[src/rtl/nasti_pkg.sv]
// Shared definitions for the NASTI write sink and its beat packer.
//
// Contents:
//   resp_e          - B channel response codes (OKAY, SLVERR)
//   burst_e         - AW burst encodings (FIXED, INCR, WRAP)
//   state_e         - write sink transaction states
//   laneWidth()     - width of a beat-lane index for a given beats-per-word,
//                     never narrower than one bit so a single-lane word still
//                     gets a legal vector
package nasti_pkg;

  typedef enum logic [1:0] {
    RESP_OKAY   = 2'b00,
    RESP_SLVERR = 2'b10
  } resp_e;

  typedef enum logic [1:0] {
    BURST_FIXED = 2'b00,
    BURST_INCR  = 2'b01,
    BURST_WRAP  = 2'b10
  } burst_e;

  typedef enum logic [1:0] {
    ST_IDLE,
    ST_DATA,
    ST_MEM,
    ST_RESP
  } state_e;

  function automatic int laneWidth(input int beats);
    return (beats > 1) ? $clog2(beats) : 1;
  endfunction

endpackage

[src/rtl/nasti_write_beat_packer.sv]
// Collects narrow NASTI W beats into one memory-side word.
//
// Each accepted beat lands in lane (lane0 + beat offset); its strobes are
// OR-ed into that lane's byte enables so unwritten lanes keep strobe 0.
// The assembled word and byte enables are presented combinationally.
//
// Ports:
//   clk_i, rstn_i   - clock, asynchronous active-low reset
//   clear_i         - start of a new burst: drop all collected strobes
//   wr_en_i         - write the current beat into its lane
//   lane0_i         - lane of the first beat of the burst
//   laneOffset_i    - beat index within the burst (low bits of the count)
//   data_i, strb_i  - beat data and byte strobes
//   word_data_o     - assembled word
//   word_strb_o     - assembled byte enables
module nasti_write_beat_packer
  import nasti_pkg::*;
#(
  parameter int NASTI_DATA_WIDTH = 8,
  parameter int WORD_WIDTH       = 32,
  localparam int BEATS           = WORD_WIDTH / NASTI_DATA_WIDTH,
  localparam int LANE_W          = laneWidth(BEATS),
  localparam int STRB_W          = NASTI_DATA_WIDTH / 8
) (
  input  logic                        clk_i,
  input  logic                        rstn_i,
  input  logic                        clear_i,
  input  logic                        wr_en_i,
  input  logic [LANE_W-1:0]           lane0_i,
  input  logic [LANE_W-1:0]           laneOffset_i,
  input  logic [NASTI_DATA_WIDTH-1:0] data_i,
  input  logic [STRB_W-1:0]           strb_i,
  output logic [WORD_WIDTH-1:0]       word_data_o,
  output logic [WORD_WIDTH/8-1:0]     word_strb_o
);

  logic [BEATS-1:0][NASTI_DATA_WIDTH-1:0] data_q;
  logic [BEATS-1:0][STRB_W-1:0]           strb_q;
  logic [LANE_W-1:0]                      lane;

  // The target lane wraps naturally in LANE_W bits; the top only allows
  // bursts whose lanes all fit inside one word, so no wrap ever happens
  // on a beat that is actually written.
  assign lane = lane0_i + laneOffset_i;

  // Lane buffer: strobes are cleared at the start of each burst so stale
  // byte enables from an earlier transaction can never leak into memory.
  // Data of an unstrobed lane is don't-care and is left alone.
  always_ff @(posedge clk_i or negedge rstn_i) begin
    if (!rstn_i) begin
      data_q <= '0;
      strb_q <= '0;
    end else if (clear_i) begin
      strb_q <= '0;
    end else if (wr_en_i) begin
      for (int l = 0; l < BEATS; l++) begin
        if (lane == LANE_W'(l)) begin
          data_q[l] <= data_i;
          strb_q[l] <= strb_q[l] | strb_i;
        end
      end
    end
  end

  assign word_data_o = data_q;
  assign word_strb_o = strb_q;

endmodule

[src/rtl/nasti_word_write_sink.sv]
// NASTI write-channel consumer that turns one narrow INCR burst into one
// word-wide write on a req/gnt memory port, then answers on B.
//
// One transaction is in flight at a time: AW is only accepted in IDLE, so
// W beats can never run ahead of their address. Illegal bursts (wrong burst
// type or size, misaligned, or spilling past the word) are drained and
// answered with SLVERR without a memory access. A burst with no strobes set
// is answered OKAY, also without a memory access.
//
// Ports:
//   clk_i, rstn_i              - clock, asynchronous active-low reset
//   nasti_aw_*_i / _o          - write address channel (id/addr/len/size/burst/user)
//   nasti_w_*_i / _o           - write data channel (data/strb/last/user)
//   nasti_b_*_o / _i           - write response channel (id/resp/user)
//   mem_req_o                  - word write request, held until granted
//   mem_addr_o                 - word-aligned address
//   mem_wdata_o, mem_wstrb_o   - assembled word and byte enables
//   mem_gnt_i                  - request accepted this cycle
//   mem_err_i                  - sampled with mem_gnt_i, 1 = write failed
module nasti_word_write_sink
  import nasti_pkg::*;
#(
  parameter int ID_WIDTH         = 1,
  parameter int ADDR_WIDTH       = 8,
  parameter int NASTI_DATA_WIDTH = 8,
  parameter int WORD_WIDTH       = 32,
  parameter int USER_WIDTH       = 1
) (
  input  logic                          clk_i,
  input  logic                          rstn_i,

  input  logic [ID_WIDTH-1:0]           nasti_aw_id_i,
  input  logic [ADDR_WIDTH-1:0]         nasti_aw_addr_i,
  input  logic [7:0]                    nasti_aw_len_i,
  input  logic [2:0]                    nasti_aw_size_i,
  input  logic [1:0]                    nasti_aw_burst_i,
  input  logic [USER_WIDTH-1:0]         nasti_aw_user_i,
  input  logic                          nasti_aw_valid_i,
  output logic                          nasti_aw_ready_o,

  input  logic [NASTI_DATA_WIDTH-1:0]   nasti_w_data_i,
  input  logic [NASTI_DATA_WIDTH/8-1:0] nasti_w_strb_i,
  input  logic                          nasti_w_last_i,
  input  logic [USER_WIDTH-1:0]         nasti_w_user_i,
  input  logic                          nasti_w_valid_i,
  output logic                          nasti_w_ready_o,

  output logic [ID_WIDTH-1:0]           nasti_b_id_o,
  output logic [1:0]                    nasti_b_resp_o,
  output logic [USER_WIDTH-1:0]         nasti_b_user_o,
  output logic                          nasti_b_valid_o,
  input  logic                          nasti_b_ready_i,

  output logic                          mem_req_o,
  output logic [ADDR_WIDTH-1:0]         mem_addr_o,
  output logic [WORD_WIDTH-1:0]         mem_wdata_o,
  output logic [WORD_WIDTH/8-1:0]       mem_wstrb_o,
  input  logic                          mem_gnt_i,
  input  logic                          mem_err_i
);

  localparam int BEATS    = WORD_WIDTH / NASTI_DATA_WIDTH;
  localparam int BSZ      = $clog2(NASTI_DATA_WIDTH / 8);
  localparam int WORD_LSB = $clog2(WORD_WIDTH / 8);
  localparam int LANE_W   = laneWidth(BEATS);

  localparam logic [ADDR_WIDTH-1:0] SUB_MASK  = ADDR_WIDTH'((1 << BSZ) - 1);
  localparam logic [ADDR_WIDTH-1:0] WORD_MASK = ADDR_WIDTH'((1 << WORD_LSB) - 1);

  state_e                  state_q;
  logic [ID_WIDTH-1:0]     id_q;
  logic [USER_WIDTH-1:0]   user_q;
  logic [ADDR_WIDTH-1:0]   addr_q;
  logic [LANE_W-1:0]       lane0_q;
  logic [7:0]              len_q;
  logic [7:0]              cnt_q;
  logic                    err_q;
  resp_e                   resp_q;
  logic                    awReady_q;
  logic                    wReady_q;
  logic                    bValid_q;
  logic                    memReq_q;

  logic                    awFire;
  logic [LANE_W-1:0]       awLane0;
  logic [9:0]              awSpan;
  logic                    awErr;
  logic                    beatFire;
  logic                    beatOverrun;
  logic                    beatWrite;
  logic                    err_d;
  logic [7:0]              cnt_d;
  logic                    anyStrb_d;
  logic [WORD_WIDTH-1:0]   wordData;
  logic [WORD_WIDTH/8-1:0] wordStrb;

  // The W user field has no meaning for a word write; it is accepted and
  // dropped.
  logic unused_wUser;
  assign unused_wUser = ^nasti_w_user_i;

  // AW decode: lane of the first beat and legality of the whole burst.
  // The span check uses a wide sum so len=255 cannot wrap into a small value.
  always_comb begin
    awLane0 = '0;
    if (BEATS > 1) awLane0 = LANE_W'(nasti_aw_addr_i >> BSZ);
    awSpan = 10'(awLane0) + 10'(nasti_aw_len_i) + 10'd1;
    awErr  = (nasti_aw_burst_i != BURST_INCR)
           | (nasti_aw_size_i != 3'(BSZ))
           | (awSpan > 10'(BEATS))
           | ((nasti_aw_addr_i & SUB_MASK) != '0);
  end

  assign awFire = awReady_q & nasti_aw_valid_i;

  // W beat decode: a beat beyond len, or a last beat at the wrong count,
  // poisons the transaction. Once poisoned, nothing more is written but
  // beats keep being drained until w_last.
  always_comb begin
    beatFire    = wReady_q & nasti_w_valid_i;
    beatOverrun = cnt_q > len_q;
    beatWrite   = beatFire & ~err_q & ~beatOverrun;
    err_d       = err_q | (beatFire & (beatOverrun |
                                       (nasti_w_last_i & (cnt_q != len_q))));
    cnt_d       = (cnt_q == 8'hFF) ? cnt_q : cnt_q + 8'd1;
    anyStrb_d   = (|wordStrb) | (beatWrite & (|nasti_w_strb_i));
  end

  nasti_write_beat_packer #(
    .NASTI_DATA_WIDTH (NASTI_DATA_WIDTH),
    .WORD_WIDTH       (WORD_WIDTH)
  ) u_packer (
    .clk_i        (clk_i),
    .rstn_i       (rstn_i),
    .clear_i      (awFire),
    .wr_en_i      (beatWrite),
    .lane0_i      (lane0_q),
    .laneOffset_i (cnt_q[LANE_W-1:0]),
    .data_i       (nasti_w_data_i),
    .strb_i       (nasti_w_strb_i),
    .word_data_o  (wordData),
    .word_strb_o  (wordStrb)
  );

  // Transaction FSM with registered handshake outputs. Each ready/valid/req
  // flag is set on the edge that enters its state and cleared on the edge
  // that leaves it, so every output is a flop and stays stable while its
  // handshake is pending.
  always_ff @(posedge clk_i or negedge rstn_i) begin
    if (!rstn_i) begin
      state_q   <= ST_IDLE;
      id_q      <= '0;
      user_q    <= '0;
      addr_q    <= '0;
      lane0_q   <= '0;
      len_q     <= '0;
      cnt_q     <= '0;
      err_q     <= 1'b0;
      resp_q    <= RESP_OKAY;
      awReady_q <= 1'b1;
      wReady_q  <= 1'b0;
      bValid_q  <= 1'b0;
      memReq_q  <= 1'b0;
    end else begin
      unique case (state_q)
        ST_IDLE: begin
          if (awFire) begin
            id_q      <= nasti_aw_id_i;
            user_q    <= nasti_aw_user_i;
            addr_q    <= nasti_aw_addr_i & ~WORD_MASK;
            lane0_q   <= awLane0;
            len_q     <= nasti_aw_len_i;
            cnt_q     <= '0;
            err_q     <= awErr;
            awReady_q <= 1'b0;
            wReady_q  <= 1'b1;
            state_q   <= ST_DATA;
          end
        end
        ST_DATA: begin
          if (beatFire) begin
            cnt_q <= cnt_d;
            err_q <= err_d;
            if (nasti_w_last_i) begin
              wReady_q <= 1'b0;
              if (err_d) begin
                resp_q   <= RESP_SLVERR;
                bValid_q <= 1'b1;
                state_q  <= ST_RESP;
              end else if (!anyStrb_d) begin
                resp_q   <= RESP_OKAY;
                bValid_q <= 1'b1;
                state_q  <= ST_RESP;
              end else begin
                memReq_q <= 1'b1;
                state_q  <= ST_MEM;
              end
            end
          end
        end
        ST_MEM: begin
          if (mem_gnt_i) begin
            memReq_q <= 1'b0;
            resp_q   <= mem_err_i ? RESP_SLVERR : RESP_OKAY;
            bValid_q <= 1'b1;
            state_q  <= ST_RESP;
          end
        end
        ST_RESP: begin
          if (nasti_b_ready_i) begin
            bValid_q  <= 1'b0;
            awReady_q <= 1'b1;
            state_q   <= ST_IDLE;
          end
        end
        default: begin
          state_q <= ST_IDLE;
        end
      endcase
    end
  end

  assign nasti_aw_ready_o = awReady_q;
  assign nasti_w_ready_o  = wReady_q;
  assign nasti_b_valid_o  = bValid_q;
  assign nasti_b_id_o     = id_q;
  assign nasti_b_user_o   = user_q;
  assign nasti_b_resp_o   = resp_q;
  assign mem_req_o        = memReq_q;
  assign mem_addr_o       = addr_q;
  assign mem_wdata_o      = wordData;
  assign mem_wstrb_o      = wordStrb;

endmodule

[config.mk]
export PLATFORM = ihp-sg13g2
export DESIGN_NAME = nasti_word_write_sink
export DESIGN_NICKNAME = d
export VERILOG_FILES = /design/src/rtl/nasti_pkg.sv /design/src/rtl/nasti_write_beat_packer.sv /design/src/rtl/nasti_word_write_sink.sv
export SDC_FILE = /design/constraint.sdc
export NUM_CORES = 1
export LEC_CHECK = 0
export BUFFER_PORTS_ARGS = -buffer_cell sg13g2_buf_2
export CORE_AREA = 25 25 151 154
export CTS_BUF_LIST = sg13g2_buf_8
export DETAILED_ROUTE_END_ITERATION = 6
export DIE_AREA = 0 0 176 179
export GPL_TIMING_DRIVEN = 0
export PLACE_DENSITY_LB_ADDON = 0.1
export SKIP_CTS_REPAIR_TIMING = 1
export SYNTH_ARGS = -nofsm -noshare
export SYNTH_HDL_FRONTEND = slang
export SYNTH_SLANG_ARGS = --single-unit
[constraint.sdc]
create_clock -name clk_i -period 1.7 [get_ports clk_i]
set_input_delay 0.085 -clock clk_i [delete_from_list [all_inputs] [get_ports clk_i]]
set_output_delay 0.085 -clock clk_i [all_outputs]
set_load 0.01 [all_outputs]
==> key figures, run 1 <==
Synthesis
  – Post-Syn Area per Cell: 20.8 sq um
  – Synth warnings: 1
  – Area leader, netlist: dfrbpq_1
  – Synth area leaders: dfrbpq_1 (58%), mux2_1 (15%), o21ai_1 (3.5%)
  – Yosys top cell area share: slightly below 60%
  – Mapped Area: 5910 sq um
  – Register area share after synthesis: 58.0%
  – Flops & latches, synth: 70
  – Mapped Cells: approximately 280
  – Yosys cell types: 33

STA
  – Total negative slack: 0 ns
  – Max-fanout violation count: 1
  – Final setup violation count: 0
  – Final clock skew: 0.00605 ns
  – Hold_ws: 0.0340 ns
  – Worst Tran Pin Value: 0.326 ns
  – Max-slew violation count: 0
  – RSZ-0062 raised after global routing: true
  – Setup slack after layout: 0.139 ns
  – Final hold vios: 0
  – Slew HR: 87.0%
  – Post-route minimum period: roughly 1.6 ns
  – Fin crit share: 91.8%
  – Peak Freq: 641 MHz

Outcome
  – Status: finished with violations
  – Failing checks: max-fanout violations

Layout
  – Share of cells above drive strength 1: 30.1%
  – Filler cells: roughly 890
  – Final net count: 455
  – Fin cells: approximately 420
  – Ant. Diodes: 0
  – Layout area overhead: 25.0%

Route
  – Drt via density: between 5 and 6
  – DR iter-0 viols: 90
  – Sum of routed wire segments on Metal2: 6690 um
  – DRC: 0
  – WL Metal4: 23 um
  – Metal3 WL: 6010 um
  – Final wirelength: between 10000 and 15000 um
  – Routed via count: 2497
  – DR WL/cell: 30.2 um
  – ANT nets after route: 0
  – Pre-Repair DR Iteration Count: 4

Clock network
  – Clock H-tree levels: 4
  – Clock buffer count from CTS: 17
  – Clk sink count: 70
  – CTS max path bufs: 2
  – Clk root buf: buf_8
  – Clock transition at path regs: ~0.030 ns
  – Clock Latency Late Sink: 0.22 ns
  – TritonCTS clock tree: built

GRT
  – Initial antenna violation count: 0
  – Vias in the first global route: 2700
  – Congestion Overflow GR: 0
  – Largest net degree at the start of global routing: 17
  – GRT Resource Usage Total: 5.59%
  – First-pass GRT wire length: ~19000 um

Critical path
  – Startpoint types: flip-flop
  – Crit path required time: between 1.5 and 2 ns
  – R2R Setup Slk: 0.14 ns
  – Arrival time worst endpoint: 1.66 ns
  – Crit-path max FO: 8
  – CP Capture Type: flip-flop
  – WS Path Type: reg2reg

Pwr
  – Leak pwr: roughly 0.56 uW
  – Maximum vdd drop: between 9000 and 10000 uV
  – PnR Total Power: 6440 uW
  – Pwr/cell area: just under 900 nW/um^2

Die
  – Row count: 33
  – Die width: ~180 um
  – Starting Density: 37.8%
  – TAP cells: 0
  – I/O Pins: 93
  – Die ar.: between 30000 and 40000 sq um
  – Die height: 179 um
  – Core area: roughly 16000 sq um

Place
  – Post-detailed-placement half-perimeter wirelength: a little over 10000 um
  – Placed Cells incl. Taps: 394
  – I/O Buffers: 88
  – Placer congestion estimate: 0.532
  – Pre-CTS setup slack: -0.186 ns

Worst hold path
  – HP Class: in2reg

Run
  – Max-cap violations: 0
[final cells by class]
type	instances	area (sq um)	share of cell area (%)
Clock inverter	10	54.4	0.736
Multi-Input combinational cell	189	2330	31.5
Inverter	14	76.2	1.03
Sequential cell	70	3430	46.4
Buffer	10	102	1.37
Timing Repair Buffer	109	980	13.3
Clock buffer	17	401	5.42
Tie cell	3	21.8	0.295
[per-stage QoR]
| stage | area, sq um | utilization [%] |
|---|---|---|
| floorplan | 5930 | - |
| global placement | 6730 | 43.0 |
| detailed placement | 6870 | 44.0 |
| CTS | 7330 | 46.9 |
| global route | 7390 | 47.3 |
| finish | 7390 | 47.3 |
[path summary, 6_finish.rpt]
check,start,endpoint,cells past startpoint
worst max-delay path,cnt_q[4],u_packer.word_data_o[31],9
worst min-delay path,nasti_aw_len_i[5],len_q[5],3
max in group asynchronous,rstn_i,u_packer.word_data_o[17],3
worst max register to register,cnt_q[4],u_packer.word_data_o[31],9
worst min register to register,mem_req_o,mem_req_o,2
min in group asynchronous,rstn_i,mem_req_o,2
[layer usage]
metal	global-route usage [%]	part of all wire [%]	vias up
Metal1	-	-	1317
Metal3	9.33	47	12
Metal4	0	0.18	0
Metal2	13.5	53	1168
Metal5	0	0	-
[Yosys cell counts]
library cell,count
buf_2,3
nand3_1,3
nand2b_2,1
xor2_1,5
or4_1,1
buf_8,1
inv_1,14
and3_1,1
xnor2_1,6
buf_4,1
nor4_2,1
nor2b_1,1
a21oi_2,2
nor3_2,3
a221oi_1,2
mux2_1,50
o21ai_1,23
buf_1,5
nand2b_1,4
nand4_1,3
dfrbpq_1,70
and4_1,1
nor3_1,1
and2_1,13
nor2b_2,1
a21oi_1,9
a21o_1,6
nor2_1,17
tielo,1
nor4_1,5
a22oi_1,8
nand3b_1,2
nand2_1,20
[logic make-up (layout without fill, tap and decap cells)]
group                  count (synthesis)  count (layout)  share of synthesized area (%)
XOR/XNOR                              11              11                           2.70
AO/OA/AOI/OAI                         50              50                           8.65
buffers and inverters                 24             160                           3.01
flip-flops                            70              70                           58.0
multiplexers                          50              50                           15.3
AND/OR/NAND/NOR                       78              78                           12.2
other                                  1               3                          0.123
[critical path, stage by stage (launching register included)]
cell      delay, ns
dfrbpq_1       0.21
nor2b_2        0.12
a221oi_1       0.14
nand2_1        0.08
a22oi_1        0.16
a21oi_2        0.16
nor4_2         0.16
buf_2          0.12
buf_4          0.13
mux2_1         0.17
[power by group]
part	internal [uW]	total, uW	switching [uW]
sequential	3200	3490	291
clock	744	1210	466
combinational	934	1740	807
[flip-flops by register name, summed over array words and instances (netlist names), 2 cells and up]
register / count
cnt_q: 8
lane0_q: 2
len_q: 8
mem_addr_o: 6
state_q: 2
u_packer.word_data_o: 32
u_packer.word_strb_o: 4
[cell usage in the layout (no fill, tap or decap), types with 5 or more instances in the layout]
cell	n
nor2_1	17
xor2_1	5
buf_8	19
mux2_1	50
buf_2	94
xnor2_1	6
nand2_1	20
a22oi_1	8
and2_1	13
inv_1	24
o21ai_1	23
a21oi_1	9
buf_1	21
a21o_1	6
dfrbpq_1	69
Power figures use the tool's default switching activity.
==> inputs of run 2 (changes only) <==
--- a/config.mk
+++ b/config.mk
@@ -6,13 +6,14 @@
 export NUM_CORES = 1
 export LEC_CHECK = 0
 export BUFFER_PORTS_ARGS = -buffer_cell sg13g2_buf_2
-export CORE_AREA = 25 25 151 154
+export CORE_AREA = 25 25 153 156
 export CTS_BUF_LIST = sg13g2_buf_8
 export DETAILED_ROUTE_END_ITERATION = 6
-export DIE_AREA = 0 0 176 179
+export DIE_AREA = 0 0 178 181
 export GPL_TIMING_DRIVEN = 0
 export PLACE_DENSITY_LB_ADDON = 0.1
 export SKIP_CTS_REPAIR_TIMING = 1
 export SYNTH_ARGS = -nofsm -noshare
 export SYNTH_HDL_FRONTEND = slang
+export SYNTH_HIERARCHICAL = 1
 export SYNTH_SLANG_ARGS = --single-unit
==> run 2 against run 1 <==
  * The flow finishes with violations (max-fanout violations, negative setup slack)
  * Worst hold slack better by 0.019 ns
  * Combinational power down 11%
  * Wire length up 4.3%
  * Sequential power down 5%
  * Die area up 2.3%
  * Maximum frequency down 9.2%
  * Total power down 5.9%
  * Sequential share of layout area down 2.1 points
  * Clock power about the same
  * Final area up 4.9%
  * Clock skew down 0.0011 ns
  * Critical path type unchanged
==> key figures, run 2 <==
Clock network
  – CTS max path bufs: 2 (unchanged)
  – Clk root buf: buf_8 (unchanged)
  – Clock buffer count from CTS: 17 (unchanged)
  – Clock H-tree levels: 4 (unchanged)
  – TritonCTS clock tree: built (unchanged)
  – Clk sink count: 70 (unchanged)
  – Clock transition at path regs: 0.03 ns (about the same)
  – Clock Latency Late Sink: 0.23 ns (was 0.22 ns)

Route
  – Pre-Repair DR Iteration Count: 4 (unchanged)
  – ANT nets after route: 0 (unchanged)
  – Routed via count: 2563 (was 2497)
  – Final wirelength: 13300 um (was 12700 um)
  – DR WL/cell: 29.6 um (was 30.2 um)
  – Drt via density: 5.72 (was 5.92)
  – DRC: 0 (unchanged)
  – DR iter-0 viols: 92 (was 90)

Die
  – Row count: 34 (was 33)
  – Starting Density: 37.0% (was 37.8%)
  – Die height: 181 um (was 179 um)
  – I/O Pins: 93 (unchanged)
  – Die ar.: 32200 sq um (was 31500 sq um)
  – Core area: 16300 sq um (was 15600 sq um)
  – Die width: 178 um (was 176 um)
  – TAP cells: 0 (unchanged)

Pwr
  – Switching share of power: 24.0% (was 24.3%)
  – P_int: 4600 uW (was 4880 uW)
  – Clock network power share: 20.1% (was 18.8%)
  – Maximum vdd drop: 9970 uV (was 9460 uV)
  – Leak pwr: 0.582 uW (was 0.562 uW)
  – Pwr/cell area: 781 nW/um^2 (was 872 nW/um^2)
  – Reg power frac: 54.5% (was 54.2%)
  – Comb power frac: 25.4% (was 27.0%)
  – Net Switching: 1460 uW (was 1560 uW)

Critical path
  – Critical-path cell list: buf_8 > buf_1 > xor2_1 > nor4_2 > nand2_1 > a21oi_2 > nand2b_1 > or3_1 > mux2_2 > buf_16 > mux2_1 (was nor2b_2 > a221oi_1 > nand2_1 > a22oi_1 > a21oi_2 > nor4_2 > buf_2 > buf_4 > mux2_1)
  – CP max stage cell: dfrbpq_2 (was dfrbpq_1)
  – Crit path required time: 1.80 ns (about the same)
  – Max incr delay on CP: 0.20 ns (was 0.21 ns)
  – Top delay family on crit path: simple AND/OR/NAND/NOR gates (was compound AO/OA/AOI/OAI gates)
  – Worst setup path startpoint: cnt_q[0] (was cnt_q[4])
  – Bufs and invs on worst path: 3 (was 2)
  – WS Path Type: reg2reg (unchanged)
  – Startpoint types: flip-flop (unchanged)
  – Arrival time worst endpoint: 1.82 ns (was 1.66 ns)
  – Crit-path max FO: 8 (unchanged)
  – CP Capture Type: flip-flop (unchanged)
  – Worst r2r src: cnt_q[0] (was cnt_q[4])

Layout
  – Largest register FFs: 32 (unchanged)
  – Most frequent cells in the layout: buf_2 (90), dfrbpq_1 (65), mux2_1 (50) (was buf_2 (94), dfrbpq_1 (69), mux2_1 (50))
  – Share of cells above drive strength 1: 30.6% (was 30.1%)
  – Final net count: 481 (was 455)
  – Layout area overhead: 28.1% (was 25.0%)
  – Commonest non-fill, non-tap cell in the layout: buf_2 (unchanged)
  – Ant. Diodes: 0 (unchanged)

GRT
  – Congestion Overflow GR: 0 (unchanged)
  – GRT Resource Usage Total: 5.50% (was 5.59%)
  – Initial antenna violation count: 0 (unchanged)
  – Largest net degree at the start of global routing: 17 (unchanged)
  – First-pass GRT wire length: 19400 um (was 19100 um)
  – Vias in the first global route: 2779 (was 2700)

STA
  – Slew HR: 88.1% (was 87.0%)
  – Max-fanout violation count: 1 (unchanged)
  – Final hold vios: 0 (unchanged)
  – Post-route minimum period: 1.72 ns (was 1.56 ns)
  – Max-slew violation count: 0 (unchanged)
  – Hold_ws: 0.0533 ns (was 0.0340 ns)
  – RSZ-0062 raised after global routing: true (unchanged)
  – Worst Tran Pin Value: 0.298 ns (was 0.326 ns)
  – Fin crit share: 101% (was 91.8%)
  – Peak Freq: 582 MHz (was 641 MHz)
  – Setup slack after layout: -0.0184 ns (was 0.139 ns)
  – Total negative slack: -0.120 ns (was 0 ns)
  – Final setup violation count: 15 (was 0)
  – Final clock skew: 0.00495 ns (was 0.00605 ns)

Synthesis
  – Synth Flop Type: dfrbpq_1 (unchanged)
  – Count leader, synth: dfrbpq_1 (unchanged)
  – Synth area leaders: dfrbpq_1 (57%), mux2_1 (15%), o21ai_1 (3.3%) (was dfrbpq_1 (58%), mux2_1 (15%), o21ai_1 (3.5%))
  – Post-Syn Area per Cell: 20.8 sq um (about the same)
  – Mapped Cells: 291 (was 284)
  – Yosys top cell area share: 56.6% (was 58.0%)
  – Yosys cell types: 36 (was 33)
  – Register area share after synthesis: 56.6% (was 58.0%)
  – Area leader, netlist: dfrbpq_1 (unchanged)
  – Post-synth top cells: dfrbpq_1 (70), mux2_1 (50), nand2_1 (23) (was dfrbpq_1 (70), mux2_1 (50), o21ai_1 (23))
  – Mapped Area: 6050 sq um (was 5910 sq um)
  – Synth warnings: 4 (was 1)
  – Flops & latches, synth: 70 (unchanged)

Place
  – Placer congestion estimate: 0.536 (was 0.532)
  – Post-detailed-placement half-perimeter wirelength: 10200 um (about the same)
  – I/O Buffers: 88 (unchanged)

Outcome
  – Status: finished with violations (unchanged)
  – Failing checks: max-fanout violations, negative setup slack (was max-fanout violations)

Run
  – Max-cap violations: 0 (unchanged)

Worst hold path
  – HP Class: in2reg (unchanged)
  – HP Start: nasti_aw_id_i (was nasti_aw_len_i[5])
-- run 2: path summary, 6_finish.rpt --
| kind | endpoint | slack (ns) | depth (start not counted) |
|---|---|---|---|
| worst max-delay path | u_packer/word_data_o[20] | -0.02 | 11 |
| worst min-delay path | nasti_b_id_o | 0.05 | 2 |
| worst max register to register | u_packer/word_data_o[20] | -0.02 | 11 |
| worst min register to register | u_packer/word_strb_o[0] | 0.30 | 2 |
| max in group asynchronous | u_packer/word_strb_o[0] | 0.90 | 4 |
| min in group asynchronous | u_packer/word_data_o[28] | 0.38 | 3 |
-- run 2: power by group through the flow --
stage	logic (uW)	registers, uW	clock network (uW)
6_report	1540	3300	1220
5_1_grt	1700	3360	1320
4_1_cts	1460	3300	1250
3_5_place_dp	1460	3310	0
3_3_place_gp	1430	3310	0
2_1_floorplan	807	3340	0
-- run 2: worst register-to-register path, stage by stage (launching register included) --
cell and delay, ns:
dfrbpq_2 0.20, buf_8 0.08, buf_1 0.07, xor2_1 0.11, nor4_2 0.19, nand2_1 0.16
a21oi_2 0.12, nand2b_1 0.09, or3_1 0.17, mux2_2 0.18, buf_16 0.10, mux2_1 0.13
-- run 2: per-stage QoR --
stage               total power [uW]  setup slack [ns]  instances  cell area [sq um]  util (%)
finish                          6060           -0.0184        448               7760      47.4
global route                    6380            -0.145        448               7760      47.4
CTS                             6010            -0.312        427               7460      45.6
detailed placement              4770            -0.282        400               7010      42.9
global placement                4740           0.00255        381               6870      42.0
floorplan                       4140             0.211        293               6070         -
-- run 2: cells by family after synthesis --
kind of cell / synth area share, %
flops: 56.6
other cells: 0.120
buf+inv: 4.20
xor+xnor: 2.40
compound gates: 8.09
mux: 16.0
simple gates: 12.6
-- run 2: metal layers --
metal | vias up | wire length (um) | GRT usage, % | share of wire (%)
Metal5 | - | 0 | 0 | 0
Metal1 | 1384 | - | - | -
Metal3 | 14 | 6540 | 9.95 | 49
Metal2 | 1165 | 6670 | 12.2 | 50
Metal4 | 0 | 68 | 0 | 0.51
-- run 2: final cells by class --
type	count	area, sq um
tie cells	3	21.8
plain buffers	11	131
inverters	15	85.3
flip-flops and latches	70	3440
fillers	979	8590
clock inverters	10	54.4
clock buffers	17	401
multi-input cells	192	2390
repair buffers	130	1230
==> inputs of run 3 (changes only) <==
--- a/config.mk
+++ b/config.mk
@@ -6,10 +6,12 @@
 export NUM_CORES = 1
 export LEC_CHECK = 0
 export BUFFER_PORTS_ARGS = -buffer_cell sg13g2_buf_2
-export CORE_AREA = 25 25 153 156
+export CELL_PAD_IN_SITES_DETAIL_PLACEMENT = 0
+export CELL_PAD_IN_SITES_GLOBAL_PLACEMENT = 1
+export CORE_AREA = 18 18 146 149
 export CTS_BUF_LIST = sg13g2_buf_8
 export DETAILED_ROUTE_END_ITERATION = 6
-export DIE_AREA = 0 0 178 181
+export DIE_AREA = 0 0 164 167
 export GPL_TIMING_DRIVEN = 0
 export PLACE_DENSITY_LB_ADDON = 0.1
 export SKIP_CTS_REPAIR_TIMING = 1
==> run 3 against run 2 <==
  * Non-clock buffer count shrank 10
  * Final area shrank 1.8%
  * Largest cell class unchanged
  * Via count shrank 1.8%
  * Highest routed layer unchanged
  * Flip-flop and latch count is the same
  * The run ends with max-fanout violations unresolved
  * Count of clock-buffer cells in the layout is the same
==> key figures, run 3 (same netlist as run 2, synthesis figures left out) <==
Outcome
  – Status: finished with violations (unchanged)
  – Failing checks: max-fanout violations (was max-fanout violations, negative setup slack)

Route
  – Sum of routed wire segments on Metal2: 6060 um (was 6670 um)
  – Final wirelength: 12300 um (was 13300 um)
  – DR iter-0 viols: 78 (was 92)
  – Metal3 WL: 6170 um (was 6540 um)
  – ANT nets after route: 0 (unchanged)
  – Pre-Repair DR Iteration Count: 4 (unchanged)
  – Drt via density: 5.75 (was 5.72)
  – WL Metal4: 43 um (was 68 um)
  – DRC: 0 (unchanged)
  – Routed via count: 2517 (was 2563)
  – DR WL/cell: 28.0 um (was 29.6 um)

Layout
  – Layout area overhead: 25.8% (was 28.1%)
  – Ant. Diodes: 0 (unchanged)
  – Final net count: 471 (was 481)
  – Filler cells: 1003 (was 979)
  – Most frequent cells in the layout: buf_2 (92), dfrbpq_1 (67), mux2_1 (50) (was buf_2 (90), dfrbpq_1 (65), mux2_1 (50))
  – Share of cells above drive strength 1: 31.3% (was 30.6%)
  – Final Util: 46.4% (was 47.4%)
  – Fin cells: 438 (was 448)
  – Largest register FFs: 32 (unchanged)
  – Commonest non-fill, non-tap cell in the layout: buf_2 (unchanged)

Pwr
  – Maximum vdd drop: 12100 uV (was 9970 uV)
  – Pwr/cell area: 785 nW/um^2 (was 781 nW/um^2)
  – P_int: 4580 uW (was 4600 uW)
  – PnR Total Power: 5980 uW (was 6060 uW)
  – Leak pwr: 0.592 uW (was 0.582 uW)
  – Net Switching: 1410 uW (was 1460 uW)
  – Switching share of power: 23.5% (was 24.0%)
  – Clock network power share: 20.3% (was 20.1%)
  – Reg power frac: 55.0% (was 54.5%)
  – Comb power frac: 24.7% (was 25.4%)

Worst hold path
  – Hold Path Depth: 2 (unchanged)
  – HP Class: in2reg (unchanged)
  – Min-Delay Endpoint: mem_addr_o[2] (was nasti_b_id_o)
  – HP Start: nasti_aw_addr_i[2] (was nasti_aw_id_i)

Critical path
  – Top delay family on crit path: compound AO/OA/AOI/OAI gates (was simple AND/OR/NAND/NOR gates)
  – CP max stage cell: dfrbpq_2 (unchanged)
  – Bufs and invs on worst path: 2 (was 3)
  – Worst r2r src: cnt_q[4] (was cnt_q[0])
  – Max incr delay on CP: 0.21 ns (was 0.20 ns)
  – Arrival time worst endpoint: 1.73 ns (was 1.82 ns)
  – Critical-path cell list: nor2b_2 > a221oi_1 > o21ai_1 > a22oi_1 > inv_1 > a21oi_2 > nand2b_1 > or3_1 > mux2_2 > buf_16 > mux2_1 (was buf_8 > buf_1 > xor2_1 > nor4_2 > nand2_1 > a21oi_2 > nand2b_1 > or3_1 > mux2_2 > buf_16 > mux2_1)
  – Crit path required time: 1.80 ns (about the same)
  – Startpoint types: flip-flop (unchanged)
  – CP Capture Type: flip-flop (unchanged)
  – Critical R2R Capture: u_packer/word_data_o[6] (was u_packer/word_data_o[20])
  – R2R Setup Slk: 0.08 ns (was -0.02 ns)
  – Reg2Reg Depth: 11 (unchanged)
  – WP depth: 11 (unchanged)
  – Crit-path max FO: 8 (unchanged)
  – WS Path Type: reg2reg (unchanged)

Clock network
  – TritonCTS clock tree: built (unchanged)
  – Clock transition at path regs: 0.03 ns (about the same)
  – Clk root buf: buf_8 (unchanged)
  – Clock H-tree levels: 4 (unchanged)
  – CTS max path bufs: 2 (unchanged)
  – Clk sink count: 70 (unchanged)
  – Clock Latency Late Sink: 0.23 ns (about the same)
  – Clock buffer count from CTS: 17 (unchanged)

Die
  – I/O Pins: 93 (unchanged)
  – TAP cells: 0 (unchanged)
  – Die ar.: 27400 sq um (was 32200 sq um)
  – Core area: 16400 sq um (was 16300 sq um)
  – Starting Density: 36.9% (was 37.0%)
  – Die height: 167 um (was 181 um)
  – Row count: 34 (unchanged)
  – Die width: 164 um (was 178 um)

STA
  – RSZ-0062 raised after global routing: true (unchanged)
  – Final hold vios: 0 (unchanged)
  – Max-slew violation count: 0 (unchanged)
  – Max-fanout violation count: 1 (unchanged)
  – Setup slack after layout: 0.0766 ns (was -0.0184 ns)
  – Fin crit share: 95.5% (was 101%)
  – Peak Freq: 616 MHz (was 582 MHz)
  – Final setup violation count: 0 (was 15)
  – Worst Tran Pin Value: 0.256 ns (was 0.298 ns)
  – Hold_ws: 0.0487 ns (was 0.0533 ns)
  – Slew HR: 89.8% (was 88.1%)
  – Final clock skew: 0.00665 ns (was 0.00495 ns)
  – Post-route minimum period: 1.62 ns (was 1.72 ns)

Place
  – I/O Buffers: 88 (unchanged)
  – Post-detailed-placement half-perimeter wirelength: 9500 um (was 10200 um)
  – Placed Cells incl. Taps: 400 (unchanged)
  – Pre-CTS setup slack: -0.279 ns (was -0.282 ns)
  – Placer congestion estimate: 0.512 (was 0.536)

GRT
  – Initial antenna violation count: 0 (unchanged)
  – Congestion Overflow GR: 0 (unchanged)
  – First-pass GRT wire length: 18800 um (was 19400 um)
  – Largest net degree at the start of global routing: 17 (unchanged)
  – Vias in the first global route: 2775 (was 2779)
  – GRT Resource Usage Total: 6.20% (was 5.50%)

Run
  – Max-cap violations: 0 (unchanged)
==> run 3: cell count changes in the layout (fill, tap and decap cells not counted), sizes merged <==
cell,before,now
buf,158,148
==> run 3: worst max-delay path by stage <==
stage | slack, ns | endpoint | start
2_1_floorplan | 0.21 | u_packer/word_data_o[16] | cnt_q[0]
3_3_place_gp | -0.007 | u_packer/word_data_o[17] | cnt_q[0]
3_5_place_dp | -0.28 | u_packer/word_data_o[18] | cnt_q[4]
4_1_cts | -0.29 | u_packer/word_data_o[6] | cnt_q[4]
5_1_grt | -0.04 | u_packer/word_data_o[6] | cnt_q[0]
6_report | 0.08 | u_packer/word_data_o[6] | cnt_q[4]
==> run 3: area by class of cell <==
cell class / count / area [sq um] / share of cell area [%]
Buffer: 11 / 131 / 1.72
Clock buffer: 17 / 401 / 5.27
Clock inverter: 10 / 54.4 / 0.715
Inverter: 15 / 85.3 / 1.12
Multi-Input combinational cell: 192 / 2380 / 31.3
Sequential cell: 70 / 3430 / 45.1
Tie cell: 3 / 21.8 / 0.286
Timing Repair Buffer: 120 / 1100 / 14.5
==> run 3: worst register-to-register path, delay by kind of cell, from the launching register on <==
kind,cells,stage delay [ns]
flops,1,0.21
compound gates,4,0.47
buf+inv,2,0.17
simple gates,3,0.36
mux,2,0.30
==> run 3: per-stage QoR <==
step                cell area [sq um]  TNS [ns]
floorplan                        6070         0
global placement                 6870   -0.0414
detailed placement               7010     -6.92
CTS                              7460     -7.35
global route                     7620    -0.322
finish                           7620         0
==> run 3: metal layers <==
layer | track usage, % | up-vias | part of all wire (%)
Metal5 | 0 | - | 0
Metal4 | 0 | 0 | 0.35
Metal3 | 11.2 | 14 | 50
Metal2 | 13.8 | 1138 | 49
Metal1 | - | 1365 | -
==> run 3: power by group through the flow <==
stage / combinational (uW) / clock, uW / sequential [uW]
final: 1480 / 1210 / 3290
after global routing: 1630 / 1320 / 3350
after global placement: 1410 / 0 / 3310
after CTS: 1440 / 1250 / 3290
after floorplan: 807 / 0 / 3340
after detailed placement: 1440 / 0 / 3310
